$ cat src/rtl/vga_timing_pkg.sv
// 640x480 VGA timing constants shared by the generator and the decoder,
// plus the state encoding of the sync decoder.
package vga_timing_pkg;

    localparam int H_ACTIVE     = 640;
    localparam int H_SYNC_START = 656;
    localparam int H_SYNC_END   = 752;
    localparam int H_TOTAL      = 800;

    localparam int V_ACTIVE     = 480;
    localparam int V_SYNC_START = 490;
    localparam int V_SYNC_END   = 492;
    localparam int V_TOTAL      = 525;

    typedef enum logic [1:0] {
        SEARCH,
        ALIGN,
        ACQUIRE,
        LOCKED
    } sync_state_e;

endpackage

$ cat src/rtl/sync_edge.sv
// Strobe-qualified falling-edge detector for an active-low sync input.
// The previous sample resets to 1 so an idle line never reports an edge.
module sync_edge (
    input  logic i_clk,
    input  logic i_rst,
    input  logic i_stb,
    input  logic i_sig,
    output logic o_fall
);

    logic prev_q;
    logic prev_d;

    always_comb begin
        prev_d = prev_q;
        if (i_stb) begin
            prev_d = i_sig;
        end
    end

    always_ff @(posedge i_clk or posedge i_rst) begin
        if (i_rst) begin
            prev_q <= 1'b1;
        end else begin
            prev_q <= prev_d;
        end
    end

    assign o_fall = i_stb & ~i_sig & prev_q;

endmodule

$ cat src/rtl/vga_sync_decoder.sv
// Recovers x/y from a VGA hs/vs pair, checks line and frame periods,
// and reports lock once enough clean frames have been seen.
module vga_sync_decoder
    import vga_timing_pkg::*;
#(
    parameter int H_ACTIVE_P     = H_ACTIVE,
    parameter int H_SYNC_START_P = H_SYNC_START,
    parameter int H_TOTAL_P      = H_TOTAL,
    parameter int V_ACTIVE_P     = V_ACTIVE,
    parameter int V_SYNC_START_P = V_SYNC_START,
    parameter int V_TOTAL_P      = V_TOTAL,
    parameter int LOCK_FRAMES    = 2,
    parameter int TIMEOUT        = 1600
) (
    input  logic        i_clk,
    input  logic        i_rst,
    input  logic        i_pix_stb,
    input  logic        i_hs,
    input  logic        i_vs,
    output logic [9:0]  o_x,
    output logic [9:0]  o_y,
    output logic        o_active,
    output logic        o_frame,
    output logic        o_locked,
    output logic        o_err,
    output logic [10:0] o_line_len
);

    localparam logic [9:0]  X_LAST = 10'(H_TOTAL_P - 1);
    localparam logic [9:0]  X_SYNC = 10'(H_SYNC_START_P);
    localparam logic [9:0]  X_ACT  = 10'(H_ACTIVE_P);
    localparam logic [9:0]  Y_LAST = 10'(V_TOTAL_P - 1);
    localparam logic [9:0]  Y_SYNC = 10'(V_SYNC_START_P);
    localparam logic [9:0]  Y_ACT  = 10'(V_ACTIVE_P);
    localparam logic [9:0]  N_LINE = 10'(V_TOTAL_P);
    localparam logic [10:0] N_PIX  = 11'(H_TOTAL_P);
    localparam logic [10:0] TO_M1  = 11'(TIMEOUT - 1);
    localparam logic [7:0]  N_LOCK = 8'(LOCK_FRAMES);

    logic hs_fall;
    logic vs_fall;

    sync_edge u_hs_edge (
        .i_clk  (i_clk),
        .i_rst  (i_rst),
        .i_stb  (i_pix_stb),
        .i_sig  (i_hs),
        .o_fall (hs_fall)
    );

    sync_edge u_vs_edge (
        .i_clk  (i_clk),
        .i_rst  (i_rst),
        .i_stb  (i_pix_stb),
        .i_sig  (i_vs),
        .o_fall (vs_fall)
    );

    sync_state_e state_q, state_d;
    logic [9:0]  x_q, x_d;
    logic [9:0]  y_q, y_d;
    logic [10:0] per_q, per_d;
    logic [10:0] len_q, len_d;
    logic [9:0]  lines_q, lines_d;
    logic [7:0]  good_q, good_d;
    logic        err_q, err_d;
    logic        frame_q, frame_d;
    logic        active_q, active_d;

    logic        x_wrap;
    logic        y_wrap;
    logic        x_roll;
    logic [10:0] per_inc;
    logic [7:0]  good_inc;
    logic        hs_bad;
    logic        vs_bad;
    logic        timeout;

    always_comb begin
        x_wrap   = (x_q == X_LAST);
        y_wrap   = (y_q == Y_LAST);
        x_roll   = i_pix_stb & ~hs_fall & x_wrap;
        per_inc  = (per_q == 11'h7FF) ? per_q : per_q + 11'd1;
        good_inc = good_q + 8'd1;
        // per_inc includes the strobe carrying the edge, so one line is H_TOTAL
        hs_bad   = hs_fall & (per_inc != N_PIX);
        vs_bad   = vs_fall & ((lines_q != N_LINE) | ~x_wrap);
        timeout  = i_pix_stb & ~hs_fall & (per_q == TO_M1);

        x_d      = x_q;
        y_d      = y_q;
        per_d    = per_q;
        len_d    = len_q;
        lines_d  = lines_q;
        state_d  = state_q;
        good_d   = good_q;
        err_d    = 1'b0;
        frame_d  = 1'b0;

        if (i_pix_stb) begin
            if (hs_fall) begin
                x_d   = X_SYNC;
                len_d = per_inc;
                per_d = 11'd0;
            end else begin
                x_d   = x_wrap ? 10'd0 : x_q + 10'd1;
                per_d = per_inc;
            end

            if (vs_fall) begin
                y_d     = Y_SYNC;
                lines_d = hs_fall ? 10'd1 : 10'd0;
            end else begin
                if (x_roll) begin
                    y_d = y_wrap ? 10'd0 : y_q + 10'd1;
                end
                if (hs_fall && lines_q != 10'h3FF) begin
                    lines_d = lines_q + 10'd1;
                end
            end
        end

        unique case (state_q)
            SEARCH: begin
                if (hs_fall) begin
                    state_d = ALIGN;
                end
            end
            ALIGN: begin
                if (hs_bad) begin
                    state_d = SEARCH;
                    err_d   = 1'b1;
                end else if (vs_fall) begin
                    state_d = ACQUIRE;
                    good_d  = 8'd0;
                end
            end
            ACQUIRE: begin
                if (hs_bad || vs_bad) begin
                    state_d = SEARCH;
                    err_d   = 1'b1;
                end else if (vs_fall) begin
                    good_d = good_inc;
                    if (good_inc >= N_LOCK) begin
                        state_d = LOCKED;
                    end
                end
            end
            LOCKED: begin
                if (hs_bad || vs_bad) begin
                    state_d = SEARCH;
                    err_d   = 1'b1;
                end
            end
            default: state_d = SEARCH;
        endcase

        if (timeout) begin
            state_d = SEARCH;
            err_d   = (state_q != SEARCH);
        end

        frame_d  = (state_q == LOCKED) & x_roll & y_wrap & ~vs_fall;
        active_d = (state_d == LOCKED) & (x_d < X_ACT) & (y_d < Y_ACT);
    end

    always_ff @(posedge i_clk or posedge i_rst) begin
        if (i_rst) begin
            state_q  <= SEARCH;
            x_q      <= '0;
            y_q      <= '0;
            per_q    <= '0;
            len_q    <= '0;
            lines_q  <= '0;
            good_q   <= '0;
            err_q    <= 1'b0;
            frame_q  <= 1'b0;
            active_q <= 1'b0;
        end else begin
            state_q  <= state_d;
            x_q      <= x_d;
            y_q      <= y_d;
            per_q    <= per_d;
            len_q    <= len_d;
            lines_q  <= lines_d;
            good_q   <= good_d;
            err_q    <= err_d;
            frame_q  <= frame_d;
            active_q <= active_d;
        end
    end

    assign o_x        = x_q;
    assign o_y        = y_q;
    assign o_active   = active_q;
    assign o_frame    = frame_q;
    assign o_locked   = (state_q == LOCKED);
    assign o_err      = err_q;
    assign o_line_len = len_q;

endmodule
$ cat config.mk
export PLATFORM = asap7
export DESIGN_NAME = vga_sync_decoder
export DESIGN_NICKNAME = d
export VERILOG_FILES = /design/src/rtl/vga_timing_pkg.sv /design/src/rtl/sync_edge.sv /design/src/rtl/vga_sync_decoder.sv
export SDC_FILE = /design/constraint.sdc
export NUM_CORES = 1
export LEC_CHECK = 0
export BUFFER_PORTS_ARGS = -buffer_cell BUFx4_ASAP7_75t_R
export CAP_MARGIN = 20
export CORE_MARGIN = 1
export CORE_UTILIZATION = 30
export CORNER = TC
export CTS_CLUSTER_SIZE = 14
export DETAILED_ROUTE_END_ITERATION = 10
export SLEW_MARGIN = 10
export SYNTH_ARGS = -nofsm -noshare
export SYNTH_HDL_FRONTEND = slang
export SYNTH_SLANG_ARGS = --single-unit
export TNS_END_PERCENT = 100
$ cat constraint.sdc
# times in ps, capacitances in fF
create_clock -name i_clk -period 570 [get_ports i_clk]
set_input_delay 28.5 -clock i_clk [delete_from_list [all_inputs] [get_ports i_clk]]
set_output_delay 28.5 -clock i_clk [all_outputs]
set_load 5 [all_outputs]
==> metrics.md, run 1 <==
| Metric | Value |
|---|---|
| Die Y | `about 16 um` |
| Worst setup startpoint | `per_q[1]` |
| Clock Tree Buf Depth | `2` |
| Element type at the critical path end | `flip-flop` |
| Post-Route Setup TNS | `0 ps` |
| Vias | `4,375` |
| Largest net degree at the start of global routing | `between 40 and 50` |
| Setup WS post-layout | `around 200 ps` |
| Post CTS Setup Buffer Count | `0` |
| Synth unique cells | `39` |
| Finished Cell Area | `69.0 sq um` |
| Htree depth | `3` |
| Syn Inst Count | `430` |
| Top cells by area, synth | `DFFASRHQNx1, INVx1, OA21x2, AO21x1, OR3x1` |
| Reg-to-Reg Start | `per_q[1]` |
| Dominant cell type by area after synthesis | `DFFASRHQNx1` |
| Fin crit share | `0.658` |
| Core area | `about 190 sq um` |
| R2R setup slack | `roughly 200 ps` |
| Slew Limit Fails | `0` |
| Post-DP Area | `67.2 sq um` |
| Power Dens Cells | `around 5400 nW/um^2` |
| Crit path time final | `between 300 and 400 ps` |
| FF-to-FF End | `o_line_len[4]` |
| CP endpoint | `o_line_len[4]` |
| Final Total Pwr | `0.371 mW` |
| Slowest CP cell | `DFFASRHQNx1` |
| Syn Area/Cell | `about 0.14 sq um` |
| Number of diodes | `0` |
| CTS resizes | `0` |
| Global-route wire length before repair | `1940 um` |
| Worst VDD drop | `around 0.0014 V` |
| Via density per instance | `between 6 and 7` |
| R2R depth | `6` |
| Crit path cell chain | `OR4x2 -> OR3x2 -> OR4x1 -> OR2x6 -> OA211x2 -> AOI21x1` |
| Starting Density | `0.306` |
| Seq/Total Area, Yosys | `0.433` |
| Clock transition at the registers of the reported paths | `between 20 and 25 ps` |
| Asr flop ratio synth | `1.00` |
| PortBufs | `39` |
| Max Cap Violations | `0` |
| Die ar. | `255 sq um` |
| Critical path data required time | `a little over 600 ps` |
| Worst skew pair latency | `65 ps` |
| Status | `finished, final reports clean` |
| Rel. slew slack | `0.405` |
| Drt first pass iters | `4` |
| M4 wire length | `81 um` |
| Hold Path Stages | `4` |
| WL final | `between 1000 and 1500 um` |
| Slowest Stage Delay on Critical Path | `approximately 80 ps` |
| Fillers | `947` |
| Area Growth Syn to Fin | `17.8%` |
| WL M3 | `597 um` |
| Critical path arrival | `approximately 420 ps` |
| Clock sinks | `67` |
| Clock skew | `around 4.3 ps` |
| Yosys reg bits | `67` |
| Placement Rows | `between 50 and 60` |
| Post-Place Cells | `between 600 and 700` |
| CTS root buf | `BUFx4` |
| Final hold slack | `just over 6 ps` |
| Area share of the largest cell type after synthesis | `0.433` |
| Initial drt markers | `approximately 110` |
| Routed WL per cell | `roughly 1.9 um` |
| Synth Warn # | `1` |
| Post-Syn Area | `58.6 sq um` |
| Final Hold Viols | `0` |
| Overflow after GRT | `0` |
| GPL Wtd Cong | `roughly 0.56` |
| M2 WL | `just under 500 um` |
| Setup WS pre-CTS | `a little under 200 ps` |
| WP depth | `6` |
| Critical path type | `reg2reg` |
| IO Pins | `40` |
| # nets final | `around 540` |
| Worst path buffer plus inverter count | `0` |
| Total GRT Usage | `0.0577` |
| Synth cell count leaders | `DFFASRHQNx1, INVx1, AO21x1, OR3x1, OA21x2` |
| Leakage Power | `~53 nW` |
| Hpwl dp | `approximately 860 um` |
| CTS tree | `done` |
| RSZ-0062 raised after global routing | `false` |
| Final ANT Viol Nets | `0` |
| Final core utilization | `0.360` |
| Fmax | `roughly 2700 MHz` |
| Largest delay share family, worst path | `simple AND/OR/NAND/NOR gates` |
| Total CTS buffers | `9` |
| Non-Filler Instances | `640` |
| CP Max Fanout | `14` |
| Die Width | `about 16 um` |
| Synth Flop Type | `DFFASRHQNx1` |
| Share of cells above drive strength 1 | `0.266` |
| Vias in the first global route | `approximately 4,100` |
| # DRC | `0` |
| Startpoint Class | `flip-flop` |
| Hold buffers post-CTS | `1` |
| Count of final setup violators | `0` |
| Slew of the pin with the lowest slew margin | `190 ps` |
| Min-delay worst type | `in2reg` |
==> worst min-delay path, cell delays in order <==
cell and delay [ps]:
BUFx4 23, INVx1 11, NAND2x1 8, OA21x2 16
==> worst min-delay path by stage <==
stage | from | end
6_report | i_vs | u_vs_edge.prev_q
5_1_grt | i_vs | u_vs_edge.prev_q
4_1_cts | i_vs | u_vs_edge.prev_q
3_5_place_dp | o_line_len[2] | o_line_len[2]
3_3_place_gp | o_line_len[0] | o_line_len[0]
2_1_floorplan | i_hs | u_hs_edge.prev_q
==> placed cells by master (no fill, tap or decap), types with 2 or more instances in the layout <==
| cell type | n |
|---|---|
| AOI21x1 | 17 |
| AOI22x1 | 2 |
| BUFx4 | 48 |
| INVx3 | 3 |
| DFFASRHQNx1 | 67 |
| OAI22x1 | 4 |
| OA31x2 | 2 |
| BUFx3 | 3 |
| OAI21x1 | 13 |
| AOI211x1 | 3 |
| AO21x1 | 27 |
| AO32x1 | 8 |
| AND4x1 | 10 |
| OR5x1 | 6 |
| AND3x1 | 21 |
| OR2x2 | 8 |
| NOR2x1 | 21 |
| NAND2x1 | 21 |
| XNOR2x2 | 8 |
| AND2x2 | 21 |
| AND5x1 | 4 |
| OR3x1 | 26 |
| OA211x2 | 11 |
| XOR2x2 | 2 |
| INVx1 | 66 |
| BUFx10 | 2 |
| OA21x2 | 24 |
| OR4x1 | 9 |
| TIEHIx1 | 67 |
==> cell type report <==
| cell class | instances | area [sq um] | area share |
|---|---|---|---|
| tap | 102 | 2.97 | 0.0431 |
| sequential | 67 | 25.4 | 0.368 |
| timing repair buffer | 43 | 4.32 | 0.0625 |
| multi-input combinational | 278 | 28.7 | 0.416 |
| clock inverter | 5 | 0.408 | 0.00591 |
| clock buffer | 11 | 1.33 | 0.0192 |
| tie | 67 | 2.93 | 0.0425 |
| inverter | 67 | 2.95 | 0.0427 |
==> power breakdown <==
part	switching [mW]	leakage, nW	internal, mW
Clock	0.0550	2.15	0.0470
Sequential	0.0240	10.8	0.123
Combinational	0.0661	39.9	0.0555
Total	0.145	52.9	0.226
==> kinds of logic after synthesis <==
| logic type | synth area share |
|---|---|
| buffers and inverters | 0.0759 |
| and+or+nand+nor | 0.243 |
| other | 0.000746 |
| xor gates and xnor gates | 0.0274 |
| AOI/OAI and AO/OA | 0.220 |
| DFF | 0.433 |
==> registers in the layout, indices dropped and copies added, names as in the netlist <==
name,cells
o_frame,1
u_vs_edge.prev_q,1
o_line_len,11
o_y,10
per_q,11
u_hs_edge.prev_q,1
lines_q,10
o_err,1
state_q,2
o_active,1
o_x,10
good_q,8
==> layer usage <==
metal  global-route usage  part of all wire  vias up
M1                      -                 -     1626
M2                  0.133              0.41     2480
M3                  0.115              0.50      220
M4                 0.0177             0.067       49
M5                 0.0160             0.028        0
M6                      0                 0        0
M7                      0                 0        -
(Power assumes the default switching activity.)
==> run 2, diff against run 1 <==
Clock period 570 ps to 370 ps, I/O delays scaled along.
==> run 2 against run 1 <==
Final cell count is 2.5% higher; clock power is 39% higher; via count is 0.53% lower; clock skew is 0.075 ps higher; sequential power is 50% higher; combinational power is 68% higher; clock-buffer cell count is 1 higher; final area is 1.8% higher; non-clock buffer count is 18 higher; die area stayed put; critical path type unchanged.
==> metrics.md, run 2 (synthesized netlist as in run 1, its figures left out) <==
| Metric | Value |
|---|---|
| Status | `finished, final reports clean` |
| Rel. slew slack | `0.448 (+0.0434)` |
| Htree depth | `3 (unchanged)` |
| Die ar. | `255 sq um (unchanged)` |
| Element type at the critical path end | `flip-flop` |
| Core area | `192 sq um (unchanged)` |
| Via density per instance | `6.63 (-3.0%)` |
| Fillers | `948 (+0.11%)` |
| Slew of the pin with the lowest slew margin | `177 ps (-13.9 ps)` |
| Vias in the first global route | `3,986 (-2.2%)` |
| Area Growth Syn to Fin | `19.9%` |
| RSZ-0062 raised after global routing | `false` |
| Overflow after GRT | `0 (unchanged)` |
| Min-delay worst type | `in2reg` |
| Initial drt markers | `115 (+6.5%)` |
| Critical path type | `reg2reg` |
| WL final | `1210 um (+0.42%)` |
| # nets final | `556 (+3.3%)` |
| Clock sinks | `67 (unchanged)` |
| Number of diodes | `0 (unchanged)` |
| Share of cells above drive strength 1 | `0.287 (+0.0212)` |
| PortBufs | `39 (unchanged)` |
| R2R setup slack | `33 ps (-162 ps)` |
| Setup WS pre-CTS | `40.4 ps (-154 ps)` |
| Starting Density | `0.306 (unchanged)` |
| Area occupied by registers | `25.4 sq um (unchanged)` |
| Vias | `4,352 (-0.53%)` |
| Startpoint Class | `flip-flop` |
| FF-to-FF End | `lines_q[3]` |
| Clock Tree Buf Depth | `2 (unchanged)` |
| Final ANT Viol Nets | `0 (unchanged)` |
| Clock skew | `4.38 ps (+0.0753 ps)` |
| Final core utilization | `0.366 (+0.00661)` |
| CP Max Fanout | `8 (-6)` |
| R2R depth | `6 (unchanged)` |
| Global-route wire length before repair | `1950 um (+0.52%)` |
| Die Y | `16.0 um (unchanged)` |
| Leakage Power | `54.8 nW (+3.5%)` |
| Slew Limit Fails | `0 (unchanged)` |
| Worst skew pair latency | `63 ps (-2 ps)` |
| CTS root buf | `BUFx4` |
| Routed WL per cell | `1.84 um (-2.0%)` |
| Hold Path Sink | `u_hs_edge.prev_q` |
| Critical path data required time | `415 ps (-201 ps)` |
| Worst hold start | `i_pix_stb` |
| IO Pins | `40 (unchanged)` |
| CTS tree | `done` |
| GPL Wtd Cong | `0.548 (-1.6%)` |
| Clock transition at the registers of the reported paths | `22 ps (about the same)` |
| Fin crit share | `0.911 (+0.253)` |
| Hold Path Stages | `4 (unchanged)` |
| Power Dens Cells | `8070 nW/um^2 (+50%)` |
| Critical path arrival | `382 ps (-39 ps)` |
| Count of final setup violators | `0 (unchanged)` |
| Hpwl dp | `881 um (+3.0%)` |
| Finished Cell Area | `70.3 sq um (+1.8%)` |
| Reg-to-Reg Start | `lines_q[5]` |
| Multi-input combinational cell area | `28.7 sq um (unchanged)` |
| Crit path time final | `337 ps (-37.9 ps)` |
| Post-Route Setup TNS | `0 ps (unchanged)` |
| Largest net degree at the start of global routing | `38 (-7.3%)` |
| Die Width | `16.0 um (unchanged)` |
| Drt first pass iters | `4 (unchanged)` |
| Post-DP Area | `68.4 sq um (+1.8%)` |
| Worst VDD drop | `0.00197 V (+45%)` |
| Post CTS Setup Buffer Count | `0 (unchanged)` |
| Total CTS buffers | `9 (unchanged)` |
| Setup WS post-layout | `32.9 ps (-162 ps)` |
| Most frequent cells in the layout | `DFFASRHQNx1, TIEHIx1, INVx1` |
| CTS resizes | `0 (unchanged)` |
| # DRC | `0 (unchanged)` |
| Fmax | `2970 MHz (+11%)` |
| Final Hold Viols | `0 (unchanged)` |
| Hold buffers post-CTS | `5 (+4)` |
| Max Cap Violations | `0 (unchanged)` |
| Placement Rows | `51 (unchanged)` |
| Total GRT Usage | `0.0576 (-0.0000994)` |
==> run 2: per-layer routing <==
metal,wire (um),GRT usage,vias to the layer above
M4,75,0.0194,38
M5,28,0.0143,0
M1,-,-,1660
M2,512,0.136,2454
M6,0,0,0
M7,0,0,-
M3,592,0.112,200
==> run 2: critical path, stage by stage (launching register included) <==
cell         delay [ps]
DFFASRHQNx1          74
OR4x1                58
OR4x1                51
OAI21x1              37
AO21x1               46
XNOR2x2              33
AND2x2               19
==> run 2: worst max path at each step <==
stage                                to  cells after the start        from
final                        lines_q[3]                      6  lines_q[5]
after global routing         lines_q[3]                      6  lines_q[5]
after CTS                    lines_q[3]                      6  lines_q[5]
after detailed placement     lines_q[3]                      6  lines_q[4]
after global placement    o_line_len[2]                      6    per_q[3]
after floorplan                per_q[3]                      8    per_q[1]
==> run 2: area by class of cell <==
type,count,area share
repair buffers,61,0.0830
clock inverters,2,0.00207
tie cells,67,0.0417
well taps,102,0.0423
multi-input cells,278,0.409
flip-flops and latches,67,0.361
clock buffers,12,0.0191
inverters,67,0.0419
==> run 2: through the flow <==
step / power, mW / hold slack (ps) / instances
4_1_cts: 0.572 / 8.46 / 656
3_5_place_dp: 0.430 / 53.7 / 637
5_1_grt: 0.590 / 6.43 / 656
3_3_place_gp: 0.428 / 53.5 / 637
2_1_floorplan: 0.376 / 37.3 / 496
6_report: 0.568 / 10.5 / 656
==> run 2: power by group <==
part	internal [mW]	switching, mW	leakage, nW
clock network	0.0664	0.0756	1.77
logic	0.0943	0.110	42.1
registers	0.190	0.0308	10.8
